===== src/rtl/squash_io_pkg.sv =====
// Shared definitions for the squash game I/O path: button channel indices,
// debouncer defaults and the strobe classification used by each channel.
package squash_io_pkg;

  localparam int BTN_PAUSE    = 0;
  localparam int BTN_NEW_GAME = 1;
  localparam int BTN_DOWN     = 2;
  localparam int BTN_UP       = 3;

  localparam int DEB_PRESCALE = 250000;
  localparam int DEB_STABLE   = 4;

  typedef enum logic [1:0] {
    STROBE_NONE    = 2'd0,
    STROBE_PRESS   = 2'd1,
    STROBE_RELEASE = 2'd2
  } strobe_e;

endpackage : squash_io_pkg


===== src/rtl/debounce_channel.sv =====
// One button channel: two-flop synchroniser followed by a sampled stability
// filter that accepts a new level after STABLE consecutive differing samples.
module debounce_channel
  import squash_io_pkg::*;
#(
  parameter int STABLE = DEB_STABLE
) (
  input  logic clk,
  input  logic rst_n,
  input  logic tick,
  input  logic raw,
  output logic level_n,
  output logic press,
  output logic rel      // release strobe; "release" is a reserved word
);

  localparam int MCW = $clog2(STABLE + 1);
  localparam logic [MCW-1:0] MC_LAST = MCW'(STABLE - 1);

  logic           sync1_r;
  logic           sync2_r;
  logic           state_r;
  logic [MCW-1:0] mc_r;
  logic           press_r;
  logic           release_r;

  logic           state_next_s;
  logic [MCW-1:0] mc_next_s;
  strobe_e        strobe_s;
  logic           press_next_s;
  logic           release_next_s;

  // Qualification: a sample matching the current state clears the count.
  always_comb begin
    state_next_s = state_r;
    mc_next_s    = mc_r;
    strobe_s     = STROBE_NONE;
    if (tick) begin
      if (sync2_r == state_r) begin
        mc_next_s = '0;
      end else if (mc_r == MC_LAST) begin
        state_next_s = sync2_r;
        mc_next_s    = '0;
        strobe_s     = sync2_r ? STROBE_PRESS : STROBE_RELEASE;
      end else begin
        mc_next_s = mc_r + MCW'(1'b1);
      end
    end else begin
      mc_next_s = mc_r;
    end
  end

  // Strobe decode.
  always_comb begin
    press_next_s   = 1'b0;
    release_next_s = 1'b0;
    case (strobe_s)
      STROBE_PRESS:   press_next_s   = 1'b1;
      STROBE_RELEASE: release_next_s = 1'b1;
      default: begin
        press_next_s   = 1'b0;
        release_next_s = 1'b0;
      end
    endcase
  end

  // Synchroniser, filter state and registered strobes.
  always_ff @(posedge clk or negedge rst_n) begin
    if (!rst_n) begin
      sync1_r   <= 1'b0;
      sync2_r   <= 1'b0;
      state_r   <= 1'b0;
      mc_r      <= '0;
      press_r   <= 1'b0;
      release_r <= 1'b0;
    end else begin
      sync1_r   <= raw;
      sync2_r   <= sync1_r;
      state_r   <= state_next_s;
      mc_r      <= mc_next_s;
      press_r   <= press_next_s;
      release_r <= release_next_s;
    end
  end

  assign level_n = ~state_r;
  assign press   = press_r;
  assign rel     = release_r;

endmodule : debounce_channel


===== src/rtl/input_debouncer.sv =====
// Multi-channel push-button conditioner: a shared sample prescaler drives N
// independent debounce channels producing active-low levels and strobes.
module input_debouncer
  import squash_io_pkg::*;
#(
  parameter int N        = 4,
  parameter int PRESCALE = DEB_PRESCALE,
  parameter int STABLE   = DEB_STABLE
) (
  input  logic         clk,
  input  logic         rst_n,
  input  logic [N-1:0] btn_raw,
  output logic [N-1:0] btn_level_n,
  output logic [N-1:0] btn_press,
  output logic [N-1:0] btn_release,
  output logic         sample_tick
);

  localparam int PCW = $clog2(PRESCALE);
  localparam logic [PCW-1:0] PC_LAST = PCW'(PRESCALE - 1);

  logic [PCW-1:0] pc_r;
  logic           tick_s;

  assign tick_s      = (pc_r == PC_LAST);
  assign sample_tick = tick_s;

  // Free-running prescaler; wraps on the tick so spacing is exactly PRESCALE.
  always_ff @(posedge clk or negedge rst_n) begin
    if (!rst_n) begin
      pc_r <= '0;
    end else if (tick_s) begin
      pc_r <= '0;
    end else begin
      pc_r <= pc_r + PCW'(1'b1);
    end
  end

  for (genvar i = 0; i < N; i++) begin : g_chan
    debounce_channel #(
      .STABLE (STABLE)
    ) u_chan (
      .clk     (clk),
      .rst_n   (rst_n),
      .tick    (tick_s),
      .raw     (btn_raw[i]),
      .level_n (btn_level_n[i]),
      .press   (btn_press[i]),
      .rel     (btn_release[i])
    );
  end

endmodule : input_debouncer


===== config.mk =====
export PLATFORM = ihp-sg13g2
export DESIGN_NAME = input_debouncer
export DESIGN_NICKNAME = d
export VERILOG_FILES = /design/src/rtl/squash_io_pkg.sv /design/src/rtl/debounce_channel.sv /design/src/rtl/input_debouncer.sv
export SDC_FILE = /design/constraint.sdc
export NUM_CORES = 1
export LEC_CHECK = 0
export ABC_AREA = 0
export BUFFER_PORTS_ARGS = -buffer_cell sg13g2_buf_2
export CORE_MARGIN = 24
export CORE_UTILIZATION = 52
export CTS_CLUSTER_DIAMETER = 60
export DETAILED_ROUTE_END_ITERATION = 12
export PLACE_DENSITY = 0.77
export SYNTH_ARGS = -nofsm -noshare
export SYNTH_HDL_FRONTEND = slang
export SYNTH_SLANG_ARGS = --single-unit

===== constraint.sdc =====
create_clock -name clk -period 1 [get_ports clk]
set_input_delay 0.1 -clock clk [delete_from_list [all_inputs] [get_ports clk]]
set_output_delay 0.1 -clock clk [all_outputs]
set_load 0.005 [all_outputs]

==> metrics.txt, run 1 <==
delay-heaviest family, CP=simple AND/OR/NAND/NOR gates; R2R cell count=9; Synthesis Warnings=1; routed wl Metal4=222 um; crit start category=flip-flop; Pre-antenna DRT Iters=4; PD cells=717.0 nW/um^2; post-DP HPWL=4.442 mm; Bufs and invs on worst path=3; clock buffer depth=2; critical path depth=6; max-fanout violation count=0; Crit Path Class=reg2out; area leader, netlist=dfrbpq_1; placed insts=255; commonest cells after routing, fill and taps aside=buf_1 (43), dfrbpq_1 (42), buf_2 (29); H-tree Lvls=3; Post-Syn Area per Cell=19.55 um^2; Design Power=3.563 mW; Critical Path RT=0.90 ns; worst r2r src=pc_r[6]$_DFF_PN0_; Final setup viols=32; max incr delay on CP=0.24 ns; ys flop type=dfrbpq_1; share of cells above drive strength 1=25.34%; antenna violations before repair=0; routed len/inst=23.34 um; setup slack after layout=-0.1949 ns; CTS Root Cell=buf_4; Metal3 wire len=2.696 mm; I/O pin count=19; violated checks=negative setup slack; clock-pin slew on the worst setup and hold paths=approximately 0.050 ns; grt ovf=0; clk_skew=0.006643 ns; Die Ht=135.6 um; post-synthesis net count=210; final worst-path cycle share=119.5%; Final ANT Viol Nets=0; status=complete, but fails checks; vias=~1,700; Critical-path top delay cell=and4_2; top-area cell type share of the netlist area=61.42%; Worst Tran Pin Value=0.2257 ns; Max Slew Vio Count=0; CTS Buf Count=9; initial drt markers=142; Area Overhead vs Synth=24.61%; TAP cells=0; Vias/cell=5.949; DRC violations left=0; RSZ-0062 raised after global routing=true; pre-CTS setup slack=-0.1513 ns; worst-path cell chain=nor4_2 > and4_2 > nand2_2 > inv_4 > buf_8 > buf_8; # diodes=0; worst r2r dst=g_chan[1].u_chan.mc_r[2]$_DFFE_PN0P_; Seq/Total Area, Yosys=between 60% and 70%; Critical Path Start=pc_r[6]$_DFF_PN0_; clock sink count=50; Static Leak=approximately 180 nW; GRT Total Usage=5.271%; Worst slew margin=91.00%; maximum vdd drop=a little over 5 mV; Worst Path Arrival=1.09 ns; first-pass GRT wire length=10.59 mm; CORE AREA=between 7000 and 8000 um^2; routability congestion estimate=0.4582; DRT Metal2 WL=3.897 mm; cell area after synthesis=3988 um^2; CTS tree=built; max cap viols=0; Routed WL=6.816 mm; largest net degree at the start of global routing=9; initial core utilization=54.90%; die area=18,380 um^2; buffers added on ports=18; commonest non-fill, non-tap cell in the layout=buf_1; CP max FO=2; r2r setup slk=-0.19 ns; final net count=293; Area contributors post-synth=dfrbpq_1 (61%), xnor2_1 (5.8%), mux2_1 (3.2%); Core Util, Final=68.41%; CP Capture Type=output port; f_max=836.9 MHz; CP dominant cell by count=buf_8; Mapped Cells=204; worst hold path type=in2async; # rows=22; CP endpoint=sample_tick; Die W=roughly 140 um; FF+latch count, synth=50; fin cells=between 200 and 300; Post-Route Setup TNS=-4.110 ns; Netlist cell types=24; final hold violations=0; vias in the first global route=1,720; Worst-Skew Late Latency=0.24 ns; Min Clock Period, post-route=1.195 ns
worst reg2reg max path: cells and delay by family (launching register included):
| kind | cells | stage delay, ns |
|---|---|---|
| and+or+nand+nor | 3 | 0.48 |
| buffers and inverters | 5 | 0.33 |
| DFF | 1 | 0.19 |
| AOI/OAI and AO/OA | 1 | 0.06 |
cell usage after synthesis, drive strengths merged, types with 2 or more instances:
| library cell | number |
|---|---|
| nor2 | 9 |
| buf | 16 |
| o21ai | 10 |
| a22oi | 4 |
| inv | 23 |
| nand2 | 9 |
| and4 | 2 |
| a21oi | 6 |
| dfrbpq | 50 |
| nor4 | 9 |
| or2 | 3 |
| xnor2 | 16 |
| nand3 | 7 |
| a21o | 2 |
| nand4 | 10 |
| mux2 | 7 |
| and2 | 5 |
| nor3 | 13 |
| nand2b | 2 |
cell families (layout without fill, tap and decap cells):
family	after synthesis	after routing	synth area share [%]
XOR/XNOR	17	17	6.188
AND/OR/NAND/NOR	69	69	16.93
multiplexers	7	7	3.185
flip-flops	50	50	61.42
buffers and inverters	39	127	6.916
AO/OA/AOI/OAI	22	22	5.365
per-layer routing:
| metal | global-route usage (%) | up-vias | part of all wire, % |
|---|---|---|---|
| Metal5 | 0 | - | 0 |
| Metal1 | - | 894 | - |
| Metal2 | 14.05 | 793 | 57 |
| Metal3 | 7.775 | 50 | 40 |
| Metal4 | 0 | 0 | 3.3 |
sequential cells by signal, summed over array words and instances (netlist names):
name and flops:
g_chan.u_chan.sync2_r 4, g_chan.u_chan.rel 4, g_chan.u_chan.state_r 4, g_chan.u_chan.press 4, pc_r 18, g_chan.u_chan.sync1_r 4, g_chan.u_chan.mc_r 12
timing repair:
| item | 4_1_cts | 5_1_grt |
|---|---|---|
| hold endpoints to repair | 4 | 0 |
| hold buffers | 4 | 0 |
| resized for setup | 16 | 15 |
| pin swaps | 5 | 15 |
| setup buffers | 13 | 17 |
| endpoints found under the setup margin | 37 | 37 |
per-stage QoR:
| step | cell area, um^2 | hold slack, ns |
|---|---|---|
| 5_1_grt | 4970 | 0.08876 |
| 6_report | 4970 | 0.1017 |
| 2_1_floorplan | 4003 | 0.1322 |
| 3_3_place_gp | 4462 | 0.1844 |
| 3_5_place_dp | 4462 | 0.1845 |
| 4_1_cts | 4884 | 0.1066 |
power by group:
part	internal (mW)	switching, mW
combinational	0.0280	0.0375
sequential	2.68	0.00600
clock	0.361	0.446
total	3.07	0.489
worst min path at each step:
stage / startpoint / to / slack [ns] / depth (start not counted)
global placement: g_chan[0].u_chan.sync1_r$_DFF_PN0_ / g_chan[0].u_chan.sync2_r$_DFF_PN0_ / 0.18 / 0
finish: rst_n / g_chan[2].u_chan.mc_r[1]$_DFFE_PN0P_ / 0.10 / 1
detailed placement: g_chan[0].u_chan.sync1_r$_DFF_PN0_ / g_chan[0].u_chan.sync2_r$_DFF_PN0_ / 0.18 / 0
global route: rst_n / g_chan[2].u_chan.mc_r[1]$_DFFE_PN0P_ / 0.09 / 1
floorplan: btn_raw[0] / g_chan[0].u_chan.sync1_r$_DFF_PN0_ / 0.13 / 0
CTS: rst_n / g_chan[2].u_chan.mc_r[1]$_DFFE_PN0P_ / 0.11 / 1
cell type report:
| cell class | count | area (um^2) |
|---|---|---|
| multi-input combinational | 115 | 1328 |
| fill | 323 | 2295 |
| clock buffer | 10 | 137.9 |
| inverter | 23 | 130.6 |
| clock inverter | 6 | 32.66 |
| timing repair buffer | 88 | 876.4 |
| sequential | 50 | 2464 |
Power figures use the tool's default switching activity.
==> inputs of run 2 (changes only) <==
--- a/config.mk
+++ b/config.mk
@@ -8,10 +8,9 @@
 export ABC_AREA = 0
 export BUFFER_PORTS_ARGS = -buffer_cell sg13g2_buf_2
 export CORE_MARGIN = 24
-export CORE_UTILIZATION = 52
+export CORE_UTILIZATION = 25
 export CTS_CLUSTER_DIAMETER = 60
 export DETAILED_ROUTE_END_ITERATION = 12
-export PLACE_DENSITY = 0.77
 export SYNTH_ARGS = -nofsm -noshare
 export SYNTH_HDL_FRONTEND = slang
 export SYNTH_SLANG_ARGS = --single-unit
==> run 2 against run 1 <==
The flow still finishes with violations (negative setup slack). Worst hold slack improved by 0.0057 ns. Clock-buffer cell count unchanged. Sequential power barely moved. Power is 0.49% lower. Critical path depth rose by 1. Clock power down 2%. Sequential share of layout area decreased by 0.54 points. Combinational power is 2% lower. Fmax fell by 7.1%. Global-route usage decreased by 2.2 points. Highest routed layer unchanged.
==> metrics.txt, run 2 (same netlist as run 1, synthesis figures left out) <==
CTS Root Cell=buf_4; DRC violations left=0; PD cells=between 700 and 800 nW/um^2; clock-pin slew on the worst setup and hold paths=0.05 ns; post-DP HPWL=4.565 mm; first-pass GRT wire length=about 11 mm; Top Registers=pc_r (18), g_chan.u_chan.mc_r (12); crit start category=flip-flop; clock network power share=22.3%; final worst-path cycle share=128.7%; CORE AREA=15,270 um^2; setup slack after layout=-0.2866 ns; TAP cells=0; I/O pin count=19; H-tree Lvls=3; vias=1,638; Reg power frac=about three quarters; CP max FO=3; max FFs per register=18; fin cells=approximately 290; Metal3 wire len=about 2.9 mm; GRT Metal3 Usage=5.150%; Worst-Skew Late Latency=0.23 ns; Internal Pwr Total=just over 3 mW; Worst Path Arrival=1.40 ns; CTS tree=built; commonest cells after routing, fill and taps aside=dfrbpq_1 (44), buf_1 (41), inv_1 (28); DRT Metal2 WL=3.567 mm; Routed WL=between 6 and 7 mm; Top reg by flops=pc_r; # diodes=0; initial drt markers=54; grt ovf=0; FF/Latch Area=2460 um^2; routed wl Metal4=73 um; GRT Total Usage=3.081%; f_max=approximately 780 MHz; Final ANT Viol Nets=0; clk_skew=0.004421 ns; routed len/inst=22.68 um; clock buffer depth=2; Max Slew Vio Count=0; Critical Path RT=1.11 ns; clock sink count=50; commonest non-fill, non-tap cell in the layout=dfrbpq_1; Final setup viols=34; Vias/cell=about 5.7; final net count=290; Design Power=approximately 3.5 mW; max cap viols=0; Crit Path Class=reg2reg; Comb power frac=1.8%; die area=30,380 um^2; CP Capture Type=flip-flop; violated checks=negative setup slack; initial core utilization=26.12%; GR peak layer=Metal2; RSZ-0062 raised after global routing=true; CTS Buf Count=9; maximum vdd drop=9.080 mV; Layout fillers=approximately 1,000; Sw Ratio=13.36%; Static Leak=668.4 nW; Pre-antenna DRT Iters=4; worst hold path type=in2async; Area Overhead vs Synth=25.80%; vias in the first global route=1,753; Psw=473.7 uW; final hold violations=0; antenna violations before repair=0; Metal4 GRT Util=0%; Worst Tran Pin Value=0.2403 ns; placed insts=251; Die W=between 150 and 200 um; status=complete, but fails checks; Die Ht=174.3 um; # rows=32; Worst slew margin=90.42%; share of cells above drive strength 1=24.91%; Min Clock Period, post-route=about 1.3 ns; worst hold slack=0.1074 ns; buffers added on ports=18; max-fanout violation count=0; GR Util Metal2=7.412%; routability congestion estimate=~0.48; footprint of the multi-input gates=1339 um^2; largest net degree at the start of global routing=9
==> run 2: per-stage QoR <==
stage / TNS (ns) / worst slack, ns / instance area, um^2 / utilization, %
after global placement: -2.564 / -0.1342 / 4404 / 28.84
after CTS: -5.721 / -0.2656 / 4933 / 32.31
after floorplan: -0.2013 / -0.05018 / 4003 / -
final: -6.335 / -0.2866 / 5017 / 32.85
after detailed placement: -3.587 / -0.1842 / 4404 / 28.84
after global routing: -8.731 / -0.3535 / 5017 / 32.85
==> run 2: routing by layer <==
| layer | part of all wire [%] | vias up |
|---|---|---|
| Metal5 | 0 | - |
| Metal4 | 1.1 | 0 |
| Metal3 | 44 | 15 |
| Metal2 | 54 | 727 |
| Metal1 | - | 896 |
==> run 2: critical path, cell delays in order (launching register included) <==
cell and delay [ns]:
dfrbpq_1 0.19, and4_1 0.19, and4_1 0.19, buf_1 0.14
buf_8 0.10, nand4_1 0.09, buf_2 0.12, mux2_1 0.14
==> run 2: worst paths after layout <==
path                                                          from                                   end  slack, ns  cells past startpoint
worst max register to register                  pc_r[15]$_DFF_PN0_  g_chan[3].u_chan.state_r$_DFFE_PN0P_      -0.29                      7
max in group asynchronous                                    rst_n      g_chan[0].u_chan.press$_DFF_PN0_       0.55                      3
worst max-delay path                            pc_r[15]$_DFF_PN0_  g_chan[3].u_chan.state_r$_DFFE_PN0P_      -0.29                      7
worst min register to register  g_chan[3].u_chan.sync1_r$_DFF_PN0_    g_chan[3].u_chan.sync2_r$_DFF_PN0_       0.20                      0
worst min-delay path                                         rst_n                     pc_r[7]$_DFF_PN0_       0.11                      1
min in group clk                g_chan[3].u_chan.sync1_r$_DFF_PN0_    g_chan[3].u_chan.sync2_r$_DFF_PN0_       0.20                      0
==> run 2: layout make-up <==
class | count | area share, %
clock inverter | 6 | 0.6510
clock buffer | 10 | 2.749
timing repair buffer | 85 | 18.26
inverter | 23 | 2.604
multi-input combinational | 115 | 26.69
sequential | 50 | 49.04
==> run 2: timing repair <==
item | in CTS | in global routing
pin swaps | 9 | 11
endpoints found under the setup margin | 36 | 37
hold buffers | 4 | 0
endpoints found under the hold margin | 4 | 0
gates resized for setup | 21 | 15
setup buffers | 26 | 9
gates cloned | 0 | 0
==> run 2: power by group through the flow <==
stage | clock network [mW] | registers [mW] | logic, mW
finish | 0.792 | 2.69 | 0.0642
global route | 0.897 | 2.69 | 0.0712
CTS | 0.824 | 2.69 | 0.0650
detailed placement | 0 | 2.72 | 0.0548
global placement | 0 | 2.72 | 0.0540
floorplan | 0 | 2.73 | 0.0117
==> inputs of run 3 (changes only) <==
--- a/config.mk
+++ b/config.mk
@@ -7,6 +7,7 @@
 export LEC_CHECK = 0
 export ABC_AREA = 0
 export BUFFER_PORTS_ARGS = -buffer_cell sg13g2_buf_2
+export CORE_ASPECT_RATIO = 1.4
 export CORE_MARGIN = 24
 export CORE_UTILIZATION = 25
 export CTS_CLUSTER_DIAMETER = 60
==> run 3 against run 2 <==
The flow still finishes with violations (negative setup slack). Sequential power about the same. Combinational power up 2%. Power up 11%. Routed wire length down 1.7%. Clock skew down 0.00091 ns. First-iteration DRC count up 22%. Final cell count down 0.35%. Worst hold slack better by 0.058 ns. Via count down 1.8%. Clock-buffer cell count unchanged. Non-clock buffer count down 1. Core utilization up 0.48 points.
==> metrics.txt, run 3 (same netlist as run 1, synthesis figures left out) <==
worst r2r src=pc_r[17]$_DFF_PN0_; Static Leak=665.7 nW; worst r2r dst=g_chan[3].u_chan.state_r$_DFFE_PN0P_; CTS Buf Count=9; pre-CTS setup slack=-0.1295 ns; max incr delay on CP=between 0.2 and 0.25 ns; Final ANT Viol Nets=0; commonest non-fill, non-tap cell in the layout=dfrbpq_1; clock-pin slew on the worst setup and hold paths=0.03 ns; initial core utilization=between 20% and 30%; # diodes=0; clk_skew=0.003516 ns; R2R cell count=6; delay-heaviest family, CP=simple AND/OR/NAND/NOR gates; H-tree Lvls=3; routed wl Metal4=around 200 um; Critical Path RT=between 1 and 1.5 ns; largest net degree at the start of global routing=9; worst-path cell chain=and4_1 > and4_2 > buf_8 > nand4_1 > buf_2 > mux2_1; CP Capture Type=flip-flop; max FFs per register=18; r2r setup slk=-0.12 ns; Max Slew Vio Count=0; Pre-antenna DRT Iters=4; fin cells=288; worst hold slack=0.1652 ns; CORE AREA=15,310 um^2; Critical Path Start=pc_r[17]$_DFF_PN0_; CP max FO=6; CTS Root Cell=buf_8; Crit Path Class=reg2reg; critical path depth=6; f_max=889.4 MHz; Die Ht=197.4 um; post-DP HPWL=4.831 mm; RSZ-0062 raised after global routing=true; die area=around 30,000 um^2; max-fanout violation count=0; status=complete, but fails checks; Worst slew margin=90.25%; Metal3 wire len=2.186 mm; design area=5102 um^2; vias=1,609; placed insts=about 250; GRT Total Usage=3.089%; PD cells=slightly below 800 nW/um^2; vias in the first global route=1,680; Vias/cell=5.587; max cap viols=0; clock buffer depth=2; Bufs and invs on worst path=2; grt ovf=0; CTS tree=built; crit start category=flip-flop; Final setup viols=32; final hold violations=0; Routed WL=6.443 mm; TAP cells=0; I/O pin count=19; Top reg by flops=pc_r; final worst-path cycle share=112.4%; antenna violations before repair=0; share of cells above drive strength 1=27.43%; clock sink count=50; Die W=approximately 150 um; Worst-Skew Late Latency=between 0.15 and 0.2 ns; routed len/inst=22.37 um; setup slack after layout=-0.1244 ns; initial drt markers=66; CP endpoint=g_chan[3].u_chan.state_r$_DFFE_PN0P_; first-pass GRT wire length=between 10 and 15 mm; violated checks=negative setup slack; Post-DP Area=4414 um^2; Worst Path Arrival=about 1.2 ns; DRT Metal2 WL=4.061 mm; # rows=38; worst hold path type=in2async; Worst Tran Pin Value=around 0.24 ns; maximum vdd drop=5.942 mV; commonest cells after routing, fill and taps aside=dfrbpq_1 (44), buf_1 (37), buf_2 (32); Critical-path top delay cell=and4_2; Top Registers=pc_r (18), g_chan.u_chan.mc_r (12); Min Clock Period, post-route=around 1.1 ns; buffers added on ports=18; Area Overhead vs Synth=27.93%; final net count=between 200 and 300; Post-Route Setup TNS=-1.676 ns; routability congestion estimate=0.4668; DRC violations left=0
[run 3: worst reg2reg max path: stages (launching register included)]
cell      delay (ns)
dfrbpq_1        0.18
and4_1          0.19
and4_2          0.22
buf_8           0.09
nand4_1         0.09
buf_2           0.11
mux2_1          0.13
[run 3: area by class of cell]
class                      count  area [um^2]
multi-input combinational    115         1377
clock inverter                 6        32.66
fill                         997        10200
inverter                      23        130.6
sequential                    50         2460
clock buffer                  10        219.5
timing repair buffer          84        881.8
[run 3: routing by layer]
metal | vias to the layer above | share of wire (%) | global-route usage, %
Metal1 | 889 | - | -
Metal2 | 693 | 63 | 8.723
Metal3 | 27 | 34 | 4.090
Metal4 | 0 | 3.0 | 0.07392
Metal5 | - | 0 | 0
[run 3: report_power, final]
group / internal (mW) / switching (mW)
Sequential: 2.70 / 0.00579
Combinational: 0.0278 / 0.0375
Clock: 0.691 / 0.478
Total: 3.41 / 0.522
[run 3: timing repair]
action / in CTS / in global routing
gates resized for setup: 17 / 24
endpoints found under the setup margin: 35 / 39
hold buffers: 0 / 4
pin swaps: 6 / 19
hold endpoints to repair: 0 / 4
setup buffers: 10 / 6
[run 3: how the worst min path moves through the flow]
stage / slack [ns] / cells after the start / end
4_1_cts: 0.001 / 1 / g_chan[1].u_chan.sync1_r$_DFF_PN0_
2_1_floorplan: 0.13 / 0 / g_chan[0].u_chan.sync1_r$_DFF_PN0_
6_report: 0.17 / 1 / g_chan[1].u_chan.sync1_r$_DFF_PN0_
3_5_place_dp: 0.18 / 0 / g_chan[1].u_chan.sync2_r$_DFF_PN0_
5_1_grt: 0.16 / 1 / g_chan[1].u_chan.sync1_r$_DFF_PN0_
3_3_place_gp: 0.18 / 0 / g_chan[1].u_chan.sync2_r$_DFF_PN0_
[run 3: stage by stage]
step,total power [mW],util (%)
2_1_floorplan,2.737,-
3_3_place_gp,2.780,28.84
3_5_place_dp,2.781,28.84
4_1_cts,3.957,31.76
5_1_grt,4.048,33.33
6_report,3.937,33.33
